$ cat config.mk
export PLATFORM = asap7
export DESIGN_NAME = instr_fetch_ctrl
export DESIGN_NICKNAME = d
export VERILOG_FILES = /design/src/rtl/instr_fetch_pkg.sv /design/src/rtl/instr_field_split.sv /design/src/rtl/instr_fetch_ctrl.sv
export SDC_FILE = /design/constraint.sdc
export NUM_CORES = 1
export LEC_CHECK = 0
export BUFFER_PORTS_ARGS = -buffer_cell BUFx2_ASAP7_75t_R
export CORE_ASPECT_RATIO = 0.5
export CORE_MARGIN = 1
export CORE_UTILIZATION = 30
export CORNER = TC
export DETAILED_ROUTE_END_ITERATION = 12
export PLACE_DENSITY = 0.67
export SLEW_MARGIN = 20
export SYNTH_ARGS = -nofsm -noshare
export SYNTH_HDL_FRONTEND = slang
export SYNTH_SLANG_ARGS = --single-unit
$ cat constraint.sdc
# times in ps, capacitances in fF
create_clock -name clk -period 260 [get_ports clk]
set_clock_uncertainty 15 [all_clocks]
set_input_delay 26 -clock clk [delete_from_list [all_inputs] [get_ports clk]]
set_output_delay 26 -clock clk [all_outputs]
set_load 3 [all_outputs]
$ cat src/rtl/instr_fetch_pkg.sv
// Shared types and constants for the instruction fetch sequencer.
//   state_e        : fetch FSM states
//   *_MSB / *_LSB  : MIPS R-format field bit positions inside a 32-bit word
package instr_fetch_pkg;

    localparam int unsigned INSTR_W = 32;

    typedef enum logic [1:0] {
        FETCH = 2'd0,
        LAST  = 2'd1,
        VALID = 2'd2
    } state_e;

    localparam int unsigned OP_MSB    = 31;
    localparam int unsigned OP_LSB    = 26;
    localparam int unsigned RS_MSB    = 25;
    localparam int unsigned RS_LSB    = 21;
    localparam int unsigned RT_MSB    = 20;
    localparam int unsigned RT_LSB    = 16;
    localparam int unsigned RD_MSB    = 15;
    localparam int unsigned RD_LSB    = 11;
    localparam int unsigned SHAMT_MSB = 10;
    localparam int unsigned SHAMT_LSB = 6;
    localparam int unsigned FUNC_MSB  = 5;
    localparam int unsigned FUNC_LSB  = 0;

endpackage

$ cat src/rtl/instr_field_split.sv
// Purely combinational split of a 32-bit word into MIPS R-format fields.
//   instr_i  : full instruction word
//   op_o     : instr[31:26]     rs_o    : instr[25:21]
//   rt_o     : instr[20:16]     rd_o    : instr[15:11]
//   shamt_o  : instr[10:6]      func_o  : instr[5:0]
module instr_field_split
    import instr_fetch_pkg::*;
(
    input  logic [INSTR_W-1:0] instr_i,
    output logic [5:0]         op_o,
    output logic [4:0]         rs_o,
    output logic [4:0]         rt_o,
    output logic [4:0]         rd_o,
    output logic [4:0]         shamt_o,
    output logic [5:0]         func_o
);

    assign op_o    = instr_i[OP_MSB:OP_LSB];
    assign rs_o    = instr_i[RS_MSB:RS_LSB];
    assign rt_o    = instr_i[RT_MSB:RT_LSB];
    assign rd_o    = instr_i[RD_MSB:RD_LSB];
    assign shamt_o = instr_i[SHAMT_MSB:SHAMT_LSB];
    assign func_o  = instr_i[FUNC_MSB:FUNC_LSB];

endmodule

$ cat src/rtl/instr_fetch_ctrl.sv
// Instruction fetch sequencer: owns the PC, reads four bytes per instruction
// from a byte-wide memory (one-cycle read latency), assembles them big-endian
// and presents the word plus decoded fields to decode via valid/ready.
//   clk, reset          : clock, synchronous active-high reset
//   redirect_valid/_pc  : one-cycle PC load (branch/jump), low 2 bits ignored
//   mem_addr/mem_rdata  : byte address out, byte data back one cycle later
//   out_valid/out_ready : handshake towards decode
//   op..func, instr, pc : presented instruction, its fields and byte address
//   fetch_count         : number of accepted instructions (wraps)
module instr_fetch_ctrl
    import instr_fetch_pkg::*;
#(
    parameter int unsigned MEM_BYTES = 32,
    parameter int unsigned AW        = $clog2(MEM_BYTES)
) (
    input  logic                clk,
    input  logic                reset,
    input  logic                redirect_valid,
    input  logic [31:0]         redirect_pc,
    output logic [31:0]         mem_addr,
    input  logic [7:0]          mem_rdata,
    output logic                out_valid,
    input  logic                out_ready,
    output logic [5:0]          op,
    output logic [4:0]          rs,
    output logic [4:0]          rt,
    output logic [4:0]          rd,
    output logic [4:0]          shamt,
    output logic [5:0]          func,
    output logic [INSTR_W-1:0]  instr,
    output logic [31:0]         pc,
    output logic [15:0]         fetch_count
);

    // Keeps bits [AW-1:2]: word-aligns and reduces modulo MEM_BYTES in one step.
    localparam logic [31:0] ALIGN_MASK = 32'(MEM_BYTES - 4);

    state_e               state_q, state_d;
    logic [1:0]           cnt_q, cnt_d;
    logic [AW-1:0]        pc_next_q, pc_next_d;
    logic [AW-1:0]        pc_q, pc_d;
    logic [23:0]          asm_q, asm_d;
    logic [INSTR_W-1:0]   instr_q, instr_d;
    logic [15:0]          fetch_count_q, fetch_count_d;
    logic [AW-1:0]        redirect_target;

    assign redirect_target = AW'(redirect_pc & ALIGN_MASK);

    // State register
    always_ff @(posedge clk) begin
        if (reset) begin
            state_q       <= FETCH;
            cnt_q         <= 2'd0;
            pc_next_q     <= '0;
            pc_q          <= '0;
            asm_q         <= '0;
            instr_q       <= '0;
            fetch_count_q <= 16'd0;
        end else begin
            state_q       <= state_d;
            cnt_q         <= cnt_d;
            pc_next_q     <= pc_next_d;
            pc_q          <= pc_d;
            asm_q         <= asm_d;
            instr_q       <= instr_d;
            fetch_count_q <= fetch_count_d;
        end
    end

    // Next-state logic
    always_comb begin
        state_d       = state_q;
        cnt_d         = cnt_q;
        pc_next_d     = pc_next_q;
        pc_d          = pc_q;
        asm_d         = asm_q;
        instr_d       = instr_q;
        fetch_count_d = fetch_count_q;

        case (state_q)
            FETCH: begin
                cnt_d = cnt_q + 2'd1;
                // Data arriving now belongs to the address issued last cycle.
                case (cnt_q)
                    2'd1:    asm_d[23:16] = mem_rdata;
                    2'd2:    asm_d[15:8]  = mem_rdata;
                    2'd3:    asm_d[7:0]   = mem_rdata;
                    default: ;
                endcase
                if (cnt_q == 2'd3) begin
                    cnt_d   = 2'd0;
                    state_d = LAST;
                end
            end
            LAST: begin
                instr_d = {asm_q, mem_rdata};
                pc_d    = pc_next_q;
                state_d = VALID;
            end
            VALID: begin
                if (out_ready) begin
                    fetch_count_d = fetch_count_q + 16'd1;
                    pc_next_d     = pc_next_q + AW'(4);
                    state_d       = FETCH;
                end
            end
            default: state_d = FETCH;
        endcase

        // Redirect overrides the transition; a completed handshake still counts.
        if (redirect_valid) begin
            pc_next_d = redirect_target;
            cnt_d     = 2'd0;
            state_d   = FETCH;
            instr_d   = instr_q;
            pc_d      = pc_q;
        end
    end

    assign mem_addr    = 32'(pc_next_q + AW'(cnt_q));
    assign out_valid   = (state_q == VALID);
    assign instr       = instr_q;
    assign pc          = 32'(pc_q);
    assign fetch_count = fetch_count_q;

    instr_field_split u_split (
        .instr_i (instr_q),
        .op_o    (op),
        .rs_o    (rs),
        .rt_o    (rt),
        .rd_o    (rd),
        .shamt_o (shamt),
        .func_o  (func)
    );

endmodule

$ cat asap7_excerpts/config.mk
# Some lines of asap7/config.mk
# A value set with ?= is a default, which the design's own settings replace.
export DONT_USE_CELLS          = *x1p*_ASAP7* *xp*_ASAP7*
export DONT_USE_CELLS          += SDF* ICG*
export MIN_ROUTING_LAYER       ?= M2
export MIN_CLK_ROUTING_LAYER   ?= M4
export MAX_ROUTING_LAYER       ?= M7
$ cat asap7_excerpts/tech.lef
# Some lines of asap7/lef/asap7_tech_1x_201209.lef
LAYER M2
  TYPE ROUTING ;
  DIRECTION HORIZONTAL ;
  WIDTH 0.018 ;
  PITCH 0.045 0.036 ;
END M2
LAYER M3
  TYPE ROUTING ;
  DIRECTION VERTICAL ;
  PITCH 0.036 ;
  WIDTH 0.018 ;
END M3
LAYER M4
  TYPE ROUTING ;
  DIRECTION HORIZONTAL ;
  PITCH 0.048 ;
  WIDTH 0.024 ;
END M4
LAYER M5
  TYPE ROUTING ;
  DIRECTION VERTICAL ;
  PITCH 0.048 ;
  WIDTH 0.024 ;
END M5
LAYER M6
  TYPE ROUTING ;
  DIRECTION HORIZONTAL ;
  PITCH 0.064 ;
  WIDTH 0.032 ;
END M6
LAYER M7
  TYPE ROUTING ;
  DIRECTION VERTICAL ;
  PITCH 0.064 ;
  WIDTH 0.032 ;
  TYPE ROUTING ;
  DIRECTION VERTICAL ;
END M7
# Some lines of asap7/lef/asap7sc7p5t_28_R_1x_220121a.lef
SITE asap7sc7p5t
  CLASS CORE ;
  SIZE 0.054 BY 0.270 ;
END asap7sc7p5t
$ cat asap7_excerpts/setRC.tcl
# Some lines of asap7/setRC.tcl
# kohm/um and fF/um, for estimates until the routed wires are extracted.
set_layer_rc -layer M2 -resistance 4.62311E-02 -capacitance 1.84542E-01
set_layer_rc -layer M3 -resistance 3.63251E-02 -capacitance 1.53955E-01
set_layer_rc -layer M4 -resistance 2.03083E-02 -capacitance 1.89434E-01
set_layer_rc -layer M5 -resistance 1.93005E-02 -capacitance 1.71593E-01
set_layer_rc -layer M6 -resistance 1.18619E-02 -capacitance 1.76146E-01
set_layer_rc -layer M7 -resistance 1.25311E-02 -capacitance 1.47030E-01
set_wire_rc -signal -resistance 3.23151E-02 -capacitance 1.73323E-01
set_wire_rc -clock -resistance 5.13971E-02 -capacitance 1.44549E-01
$ cat asap7_excerpts/cells.lib
/* Parts of the Liberty data used for synthesis and timing (excerpt, values as in the source).
   Cells: for some kinds of gate, the type with the most instances after synthesis of run 1. Some
   cells of the worst setup path after layout of run 1 are included. Delay tables are given for some
   arcs of that path. The other tables are samples, cut to their first index points. Units and
   nominal conditions, the same in each file, are given once. Other cells, attributes and tables are
   omitted. */
/* asap7/lib/NLDM/asap7sc7p5t_INVBUF_RVT_TT_nldm_220122.lib.gz */
library (asap7sc7p5t_INVBUF_RVT_TT_nldm_211120) {
  delay_model : table_lookup;
  capacitive_load_unit (1,ff);
  leakage_power_unit : "1pW";
  time_unit : "1ps";
  voltage_unit : "1V";
  input_threshold_pct_fall : 50;
  input_threshold_pct_rise : 50;
  nom_temperature : 25;
  nom_voltage : 0.7;
  output_threshold_pct_fall : 50;
  output_threshold_pct_rise : 50;
  slew_lower_threshold_pct_fall : 10;
  slew_lower_threshold_pct_rise : 10;
  slew_upper_threshold_pct_fall : 90;
  slew_upper_threshold_pct_rise : 90;
  operating_conditions (PVT_0P7V_25C) {
    process : 1;
    temperature : 25;
    voltage : 0.7;
  }
  cell (BUFx2_ASAP7_75t_R) {
    area : 0.0729;
    leakage_power () {
      value : 136.426;
    }
    pin (Y) {
      direction : output;
      function : "A";
    }
    pin (A) {
      direction : input;
      capacitance : 0.534279;
      rise_capacitance : 0.534279;
      fall_capacitance : 0.53423;
    }
  }
  cell (INVx1_ASAP7_75t_R) {
    area : 0.04374;
    leakage_power () {
      value : 51.1588;
    }
    pin (Y) {
      direction : output;
      function : "!A";
    }
    pin (A) {
      direction : input;
      capacitance : 0.619928;
      rise_capacitance : 0.619928;
      fall_capacitance : 0.619647;
    }
  }
}
/* asap7/lib/NLDM/asap7sc7p5t_OA_RVT_TT_nldm_211120.lib.gz */
library (asap7sc7p5t_OA_RVT_TT_nldm_211120) {
  cell (OA211x2_ASAP7_75t_R) {
    area : 0.11664;
    leakage_power () {
      value : 158.446;
    }
    pin (Y) {
      direction : output;
      function : "(A1 * B * C) + (A2 * B * C)";
    }
    pin (A1) {
      direction : input;
      capacitance : 0.488092;
      rise_capacitance : 0.483123;
      fall_capacitance : 0.488092;
    }
    pin (A2) {
      direction : input;
      capacitance : 0.516908;
      rise_capacitance : 0.516651;
      fall_capacitance : 0.516908;
    }
    pin (B) {
      direction : input;
      capacitance : 0.393812;
      rise_capacitance : 0.393812;
      fall_capacitance : 0.387549;
    }
    pin (C) {
      direction : input;
      capacitance : 0.404454;
      rise_capacitance : 0.404454;
      fall_capacitance : 0.395856;
    }
  }
}
/* asap7/lib/NLDM/asap7sc7p5t_SEQ_RVT_TT_nldm_220123.lib */
library (asap7sc7p5t_SEQ_RVT_TT_nldm_220123) {
  lu_table_template (delay_template_7x7) {
    variable_1 : input_net_transition;
    variable_2 : total_output_net_capacitance;
  }
  power_lut_template (passive_power_template_7x1) {
    variable_1 : input_transition_time;
  }
  cell (DFFHQNx1_ASAP7_75t_R) {
    area : 0.2916;
    leakage_power () {
      value : 229.737;
    }
    pin (QN) {
      direction : output;
      function : "IQN";
      timing () {
        related_pin : "CLK";
        timing_sense : non_unate;
        timing_type : rising_edge;
        cell_fall (delay_template_7x7) {
          index_1 ("5, 10, 20, 40, 80, 160, 320");
          index_2 ("0.72, 1.44, 2.88, 5.76, 11.52, 23.04, 46.08");
          values ( \
            "45.3965, 50.6291, 58.9449, 71.3712, 92.0028, 130.155, 205.035", \
            "47.1353, 52.3665, 60.6831, 73.1098, 93.7363, 131.906, 206.78", \
            "50.4067, 55.6394, 63.9543, 76.3841, 97.0178, 135.181, 210.049", \
            "56.0443, 61.2689, 69.5821, 82.014, 102.663, 140.816, 215.688", \
            "63.7522, 69.0054, 77.3232, 89.7627, 110.403, 148.556, 223.446", \
            "74.2208, 79.4393, 87.7537, 100.194, 120.85, 159.017, 233.905", \
            "88.24, 93.4425, 101.744, 114.199, 134.848, 173.039, 247.907" \
          );
        }
      }
    }
    pin (CLK) {
      direction : input;
      capacitance : 0.474736;
      rise_capacitance : 0.474467;
      fall_capacitance : 0.474736;
      internal_power () {
        when : "(!D * !QN)";
        fall_power (passive_power_template_7x1) {
          index_1 ("5, 10");
          values ( \
            "0.573837, 0.570405" \
          );
        }
      }
    }
    pin (D) {
      direction : input;
      capacitance : 0.558822;
      rise_capacitance : 0.558822;
      fall_capacitance : 0.555706;
    }
    ff (IQN,IQNN) {
      clocked_on : "CLK";
      next_state : "!D";
    }
  }
}
/* asap7/lib/NLDM/asap7sc7p5t_SIMPLE_RVT_TT_nldm_211120.lib.gz */
library (asap7sc7p5t_SIMPLE_RVT_TT_nldm_211120) {
  lu_table_template (delay_template_7x7_x1) {
    variable_1 : input_net_transition;
    variable_2 : total_output_net_capacitance;
  }
  cell (OR4x1_ASAP7_75t_R) {
    area : 0.10206;
    pin (Y) {
      direction : output;
      function : "(A) + (B) + (C) + (D)";
      timing () {
        related_pin : "A";
        timing_sense : positive_unate;
        timing_type : combinational;
        cell_fall (delay_template_7x7_x1) {
          index_1 ("5, 10, 20, 40, 80, 160, 320");
          index_2 ("0.72, 1.44, 2.88, 5.76, 11.52, 23.04, 46.08");
          values ( \
            "31.7586, 35.8419, 42.4204, 53.4668, 73.1916, 110.874, 185.607", \
            "32.5444, 36.6141, 43.2247, 54.2586, 73.9771, 111.687, 186.401", \
            "34.8746, 38.9533, 45.5377, 56.5837, 76.3293, 114.017, 188.751", \
            "40.6072, 44.657, 51.1899, 62.2446, 81.9758, 119.677, 194.4", \
            "49.3428, 53.5045, 60.4767, 71.8602, 91.7959, 129.553, 204.302", \
            "62.3564, 66.7744, 73.6248, 84.9738, 105.066, 143.264, 217.928", \
            "81.5583, 86.2878, 93.4991, 105.023, 125.225, 163.369, 238.772" \
          );
        }
      }
    }
    pin (A) {
      direction : input;
      capacitance : 0.596175;
      rise_capacitance : 0.596175;
      fall_capacitance : 0.592498;
    }
    pin (B) {
      direction : input;
      capacitance : 0.551855;
      rise_capacitance : 0.541074;
      fall_capacitance : 0.551855;
    }
    pin (C) {
      direction : input;
      capacitance : 0.547777;
      rise_capacitance : 0.537029;
      fall_capacitance : 0.547777;
    }
    pin (D) {
      direction : input;
      capacitance : 0.567232;
      rise_capacitance : 0.554792;
      fall_capacitance : 0.567232;
    }
  }
}
; Use of the excerpt's cells after synthesis of run 1
[synth_cells_by_type]
columns = lib_cell, count, area_um2
row1 = BUFx2, 103, 7.509
row2 = DFFHQNx1, 82, 23.911
row3 = INVx1, 64, 2.799
row4 = OA211x2, 59, 6.882
row5 = OR4x1, 4, 0.408
row6 = other types (22), 159, 15.324
row7 = all cells, 471, 56.833

; Cell delays on the worst setup path of the routed design of run 1
; With extracted wires. A load is pins plus wire; the timer also models wire resistance, so a delay can differ from the table's value at that load.
[layout_launch]
path_type = reg2reg
launch_clk_at_ps = 63.7
[layout_arcs]
columns = lib_cell, pins, edge_in_out, input_wire_delay_ps, input_slew_ps, load_fF, cell_delay_ps, out_arrival_ps
row1 = DFFHQNx1, CLK to QN, rise to fall, 0.0, 27.1, 1.42, 57.4, 121.1
row2 = OR4x1, D to Y, fall to fall, 0.1, 24.7, 1.42, 44.3, 165.5
row3 = BUFx3, A to Y, fall to fall, 0.1, 19.2, 1.07, 21.1, 186.7
row4 = OR4x1, A to Y, fall to fall, 0.2, 7.3, 3.24, 44.0, 230.9
row5 = OR5x1, B to Y, fall to fall, 0.4, 32.2, 1.32, 49.8, 281.1
row6 = OAI21x1, B to Y, fall to rise, 0.1, 20.9, 0.68, 10.1, 291.3
[layout_capture]
arrival_ps = 291.4
t_required_ps = 296.2
path_slack_ps = 4.8

==> impl_metrics.env, run 1 <==
export IMPL_yosysTopAreaCellShare_pct=42.1
export IMPL_area_growth_pct=20.9
export IMPL_start_util_pct=31.0
export IMPL_tritoncts="done"
export IMPL_crit_path_start_kind="register"
export IMPL_yosys_warnings=1
export IMPL_gp_congestion=0.530
export IMPL_n_antenna_cell=0
export IMPL_p_leak_nw=71.5
export IMPL_drcViolationCount=0
export IMPL_p_switching_mw=0.188
export IMPL_drt_iter0_drc=149
export IMPL_crit_type="register to register"
export IMPL_seq_power_share_pct=51.7
export IMPL_clkSlewWorstSetupHoldPaths_ps=27
export IMPL_slew_violations=0
export IMPL_track_usage_pct=5.65
export IMPL_crit_fanout=4
export IMPL_syn_area_per_cell_um2=0.121
export IMPL_yosys_area_top_type="DFFHQNx1"
export IMPL_arrival_ps=291
export IMPL_dp_slack_ps=-2.44
export IMPL_finalInstanceArea_um2=68.7
export IMPL_fin_ws_ps=4.83
export IMPL_setup_worst_path_end="fetch_count[15]$_SDFFE_PP0P_"
export IMPL_clock_latency_ps=65
export IMPL_min_path_type="input pin to register"
export IMPL_htree_levels=3
export IMPL_crit_required_ps=296
export IMPL_cts_root_buf="BUFx4"
export IMPL_dieArea_um2=252
export IMPL_swShare_pct=25.4
export IMPL_boundaryPins=189
export IMPL_cts_buffers=9
export IMPL_filler_cell_count=876
export IMPL_ff2ff_setup_slack_ps=5
export IMPL_syn_inst=471
export IMPL_hold_violations=0
export IMPL_rr_endpoint="fetch_count[15]$_SDFFE_PP0P_"
export IMPL_end_kind="register"
export IMPL_grt_pass1_vias=3944
export IMPL_max_freq_ghz=3.92
export IMPL_final_util_pct=37.5
export IMPL_power_density_mw_per_mm2=10800
export IMPL_power_frac_clock_pct=40.0
export IMPL_power_frac_comb_pct=8.3
export IMPL_num_rows=35
export IMPL_postPlaceCellArea_um2=63.1
export IMPL_grt_first_pass_wirelength_mm=1.84
export IMPL_r2r_cells=5
export IMPL_startpoint="fetch_count[0]$_SDFFE_PP0P_"
export IMPL_final_layout_size_suffix_gt1_share_pct=46.3
export IMPL_yosys_register_bits=82
export IMPL_fin_crit_ps=255
export IMPL_ys_seq_area_share_pct=42.1
export IMPL_ys_types=27
export IMPL_p_int_mw=0.554
export IMPL_die_w_um=21.5
export IMPL_vias=4176
export IMPL_finalSetupViolations=0
export IMPL_wl_m2_um=456
export IMPL_status="complete, no violations"
export IMPL_globalRouteOverflowTotal=0
export IMPL_synth_top_cells_by_area="DFFHQNx1 (42%), BUFx2 (13%), OA211x2 (12%)"
export IMPL_ir_worst_vdd_uv=3480
export IMPL_portBuffers=103
export IMPL_ant_nets=0
export IMPL_viasPerCell=6.29
export IMPL_numClockSinks=82
export IMPL_wl_per_cell_um=1.82
export IMPL_place_inst=613
export IMPL_layout_cells_non_filler=664
export IMPL_fin_crit_sh_pct=98.1
export IMPL_tightest_slew_ps=122
export IMPL_layout_nets=633
export IMPL_dr_wl_m4_um=106
export IMPL_wl_mm=1.21
export IMPL_relSlewSlack_pct=61.8
export IMPL_fin_setup_tns_ps=0
export IMPL_wl_m3_um=553
export IMPL_reg2reg_from="fetch_count[0]$_SDFFE_PP0P_"
export IMPL_dr_pass1_iters=4
export IMPL_coreArea_um2=183
export IMPL_max_clock_path_buffers=2
export IMPL_die_y_um=11.7
export IMPL_maxCapViolCount=0
export IMPL_synthesis_area_um2=56.8
export IMPL_grt_max_degree=71
export IMPL_dp_hpwl_um=864
==> logic make-up after synthesis <==
| family | count (synthesis) | share of synthesized area, % |
|---|---|---|
| flops | 82 | 42.1 |
| buf+inv | 177 | 19.7 |
| xor+xnor | 3 | 0.847 |
| compound gates | 79 | 16.2 |
| other cells | 1 | 0.0770 |
| simple gates | 129 | 21.0 |
==> routing by layer <==
layer / vias up / global-route usage, % / part of all wire, %
M2: 2144 / 11.8 / 38
M4: 119 / 2.45 / 8.8
M3: 262 / 10.9 / 46
M7: - / 0 / 0
M6: 0 / 0 / 0
M5: 0 / 2.55 / 7.5
M1: 1651 / - / -
==> sequential cells by signal, summed over array words and instances, names as in the netlist <==
name         cells
state_q          2
asm_q           24
pc_next_q        3
fetch_count     16
cnt_q            2
instr           32
pc_q             3
==> Yosys cell counts <==
master	instances
OAI21x1	11
DFFHQNx1	82
OR4x2	1
TIELOx1	1
AND4x1	5
OA211x2	59
AND3x1	10
INVx1	64
AO21x1	2
OA31x2	1
NOR3x1	1
AO32x1	2
AOI21x1	2
OR3x1	11
BUFx6f	1
OR2x2	17
BUFx3	8
OR4x1	4
OA21x2	2
OR5x1	10
AND2x2	7
INVx2	1
XNOR2x2	3
BUFx2	103
NOR2x1	3
NAND2x1	55
AND5x1	5
==> placed cells by master, fill, tap and decap left out, types with 4 or more instances in the layout <==
cell / netlist / final
BUFx3: 8 / 23
INVx2: 1 / 4
AND2x2: 7 / 7
TIELOx1: 1 / 56
BUFx6f: 1 / 6
DFFHQNx1: 82 / 82
NAND2x1: 55 / 54
OAI21x1: 11 / 11
OR4x1: 4 / 5
BUFx2: 103 / 134
AND3x1: 10 / 9
OR3x1: 11 / 11
INVx1: 64 / 61
AND4x1: 5 / 5
OR5x1: 10 / 10
BUFx4: 0 / 9
AND5x1: 5 / 5
OA211x2: 59 / 59
OR2x2: 17 / 17
==> how the worst min path moves through the flow <==
stage / start / endpoint / slack, ps / cells past startpoint
floorplan: redirect_pc[2] / pc_next_q[2]$_SDFFE_PP0P_ / 18 / 2
detailed placement: redirect_pc[2] / pc_next_q[2]$_SDFFE_PP0P_ / 38 / 3
global route: out_ready / fetch_count[0]$_SDFFE_PP0P_ / 2 / 4
global placement: redirect_pc[2] / pc_next_q[2]$_SDFFE_PP0P_ / 37 / 3
CTS: out_ready / fetch_count[0]$_SDFFE_PP0P_ / 1 / 4
finish: out_ready / fetch_count[0]$_SDFFE_PP0P_ / 4 / 4
==> per-stage QoR <==
step,power (mW),hold WS [ps]
floorplan,0.456,18.3
global placement,0.453,36.9
detailed placement,0.453,37.7
CTS,0.745,1.07
global route,0.762,2.36
finish,0.742,3.61
==> timing repair <==
item                                   in CTS  in global routing
gates cloned                                0                  1
endpoints found under the hold margin      37                  0
setup buffers                               2                  2
pin swaps                                   2                  3
gates resized for setup                     0                  5
hold buffers                               30                  0
setup endpoints to repair                   6                 21
==> area by class of cell <==
cell class                      count  area, µm²  area share [%]
Timing Repair Buffer              163       12.8            18.7
Tap cell                           70       2.04            2.97
Inverter                           65       2.90            4.22
Tie cell                           56       2.45            3.57
Clock buffer                       12       1.87            2.72
Sequential cell                    82       23.9            34.8
Clock inverter                      4      0.846            1.23
Multi-Input combinational cell    212       21.8            31.8
==> power by group through the flow <==
stage	combinational [mW]	clock (mW)	sequential, mW
after global placement	0.0528	0	0.400
final	0.0615	0.297	0.383
after global routing	0.0649	0.313	0.384
after floorplan	0.0562	0	0.399
after detailed placement	0.0531	0	0.400
after CTS	0.0611	0.301	0.383
==> critical path, cell delays in order (launching register included) <==
cell	delay (ps)
DFFHQNx1	57
OR4x1	44
BUFx3	21
OR4x1	44
OR5x1	50
OAI21x1	10
(Power assumes the default switching activity.)
==> run 2, diff against run 1 <==
Settings changed: BUFFER_PORTS_ARGS -buffer_cell BUFx2_ASAP7_75t_R to -buffer_cell BUFx3_ASAP7_75t_R, RECOVER_POWER set to 100, TNS_END_PERCENT set to 20.
==> impl_metrics.env, run 2 (same netlist as run 1, synthesis figures left out) <==
export IMPL_status="complete, no violations"
export IMPL_max_freq_ghz=3.91
export IMPL_coreArea_um2=183
export IMPL_relSlewSlack_pct=49.7
export IMPL_die_w_um=21.5
export IMPL_boundaryPins=189
export IMPL_p_leak_nw=78.1
export IMPL_largest_reg_flops=32
export IMPL_finalSetupViolations=0
export IMPL_drt_iter0_drc=100
export IMPL_htree_levels=3
export IMPL_cts_buffers=9
export IMPL_crit_required_ps=298
export IMPL_numClockSinks=82
export IMPL_ir_worst_vdd_uv=3330
export IMPL_crit_path_start_kind="register"
export IMPL_end_kind="register"
export IMPL_power_frac_comb_pct=8.6
export IMPL_vias=4169
export IMPL_layout_common_cells="BUFx3 (123), DFFHQNx1 (82), INVx1 (62)"
export IMPL_wl_per_cell_um=1.83
export IMPL_dp_slack_ps=-6.66
export IMPL_gp_congestion=0.531
export IMPL_rsz0062_at_grt="true"
export IMPL_grt_max_degree=71
export IMPL_drcViolationCount=0
export IMPL_crit_fanout=16
export IMPL_wl_mm=1.22
export IMPL_grt_first_pass_wirelength_mm=1.87
export IMPL_tritoncts="done"
export IMPL_slew_violations=0
export IMPL_whs_ps=8.10
export IMPL_ant_nets=0
export IMPL_start_util_pct=31.0
export IMPL_cts_root_buf="BUFx4"
export IMPL_dp_hpwl_um=874
export IMPL_power_density_mw_per_mm2=10600
export IMPL_globalRouteOverflowTotal=0
export IMPL_hold_violations=0
export IMPL_die_y_um=11.7
export IMPL_num_rows=35
export IMPL_layout_nets=634
export IMPL_final_layout_size_suffix_gt1_share_pct=46.4
export IMPL_maxCapViolCount=0
export IMPL_grt_pass1_vias=3924
export IMPL_track_usage_pct=5.77
export IMPL_n_antenna_cell=0
export IMPL_fin_crit_sh_pct=98.3
export IMPL_portBuffers=103
export IMPL_area_growth_pct=23.7
export IMPL_clock_latency_ps=65
export IMPL_p_switching_mw=0.191
export IMPL_swShare_pct=25.5
export IMPL_viasPerCell=6.27
export IMPL_seq_power_share_pct=51.3
export IMPL_clkSlewWorstSetupHoldPaths_ps=27
export IMPL_final_common_cell="BUFx3"
export IMPL_dieArea_um2=252
export IMPL_tightest_slew_ps=161
export IMPL_power_frac_clock_pct=40.1
export IMPL_crit_type="register to register"
export IMPL_p_int_mw=0.556
export IMPL_min_path_type="input pin to register"
export IMPL_fin_ws_ps=4.43
export IMPL_dr_pass1_iters=4
export IMPL_fin_crit_ps=256
export IMPL_arrival_ps=293
export IMPL_max_clock_path_buffers=2
-- run 2: cell types whose count changed in the layout (fill, tap and decap cells not counted), moves of 2 or more --
cell and delta:
BUFx2 -100, BUFx3 +100, BUFx6f +3, INVx2 -2, INVx6 +2
-- run 2: cell type report --
| class | instances | area (µm²) |
|---|---|---|
| Clock inverter | 4 | 0.656 |
| Timing Repair Buffer | 165 | 14.5 |
| Inverter | 65 | 2.92 |
| Tap cell | 70 | 2.04 |
| Multi-Input combinational cell | 211 | 22.0 |
| Fill cell | 862 | 113 |
| Clock buffer | 12 | 1.87 |
| Sequential cell | 82 | 23.9 |
| Tie cell | 56 | 2.45 |
-- run 2: per-stage QoR --
step                TNS, ps  area, µm²  utilization (%)  cells  power, mW
floorplan             -50.9       59.3                -    526      0.456
CTS                       0       69.5             37.9    661      0.752
global route          -1.54       70.3             38.4    665      0.768
global placement      -13.2       64.4             35.2    611      0.455
finish                    0       70.3             38.4    665      0.747
detailed placement    -32.2       64.4             35.2    611      0.455
-- run 2: critical path, cell delays in order, from the launching register on --
cell and delay (ps):
DFFHQNx1 58, OR4x1 39, OR4x2 44, BUFx6f 25, OR5x1 50, OAI21x1 10
-- run 2: power groups by stage --
stage / Combinational [mW] / Sequential, mW / Clock (mW)
4_1_cts: 0.0641 / 0.383 / 0.305
5_1_grt: 0.0681 / 0.384 / 0.316
3_3_place_gp: 0.0550 / 0.400 / 0
6_report: 0.0646 / 0.383 / 0.299
2_1_floorplan: 0.0562 / 0.399 / 0
3_5_place_dp: 0.0552 / 0.400 / 0
-- run 2: worst paths after layout --
| kind | from | end | slack, ps | cells after the start |
|---|---|---|---|---|
| max | fetch_count[1]$_SDFFE_PP0P_ | fetch_count[11]$_SDFFE_PP0P_ | 4 | 5 |
| max reg2reg | fetch_count[1]$_SDFFE_PP0P_ | fetch_count[11]$_SDFFE_PP0P_ | 4 | 5 |
| min | redirect_valid | pc_next_q[4]$_SDFFE_PP0P_ | 8 | 4 |
| min reg2reg | fetch_count[6]$_SDFFE_PP0P_ | fetch_count[6]$_SDFFE_PP0P_ | 45 | 1 |
-- run 2: what timing repair did --
action                                 in CTS  in global routing
resized for setup                           1                  7
hold buffers                               33                  0
setup endpoints to repair                   8                 24
setup buffers                               1                  4
endpoints found under the hold margin      40                  0
pin swaps                                   1                  3
-- run 2: metal layers --
layer  up-vias  GRT usage [%]  routed length (µm)
M1        1650              -                   -
M2        2134           11.8                 458
M3         263           11.3                 559
M5           0           2.77                 100
M4         122           2.45                  99
M6           0              0                   0
M7           -              0                   0
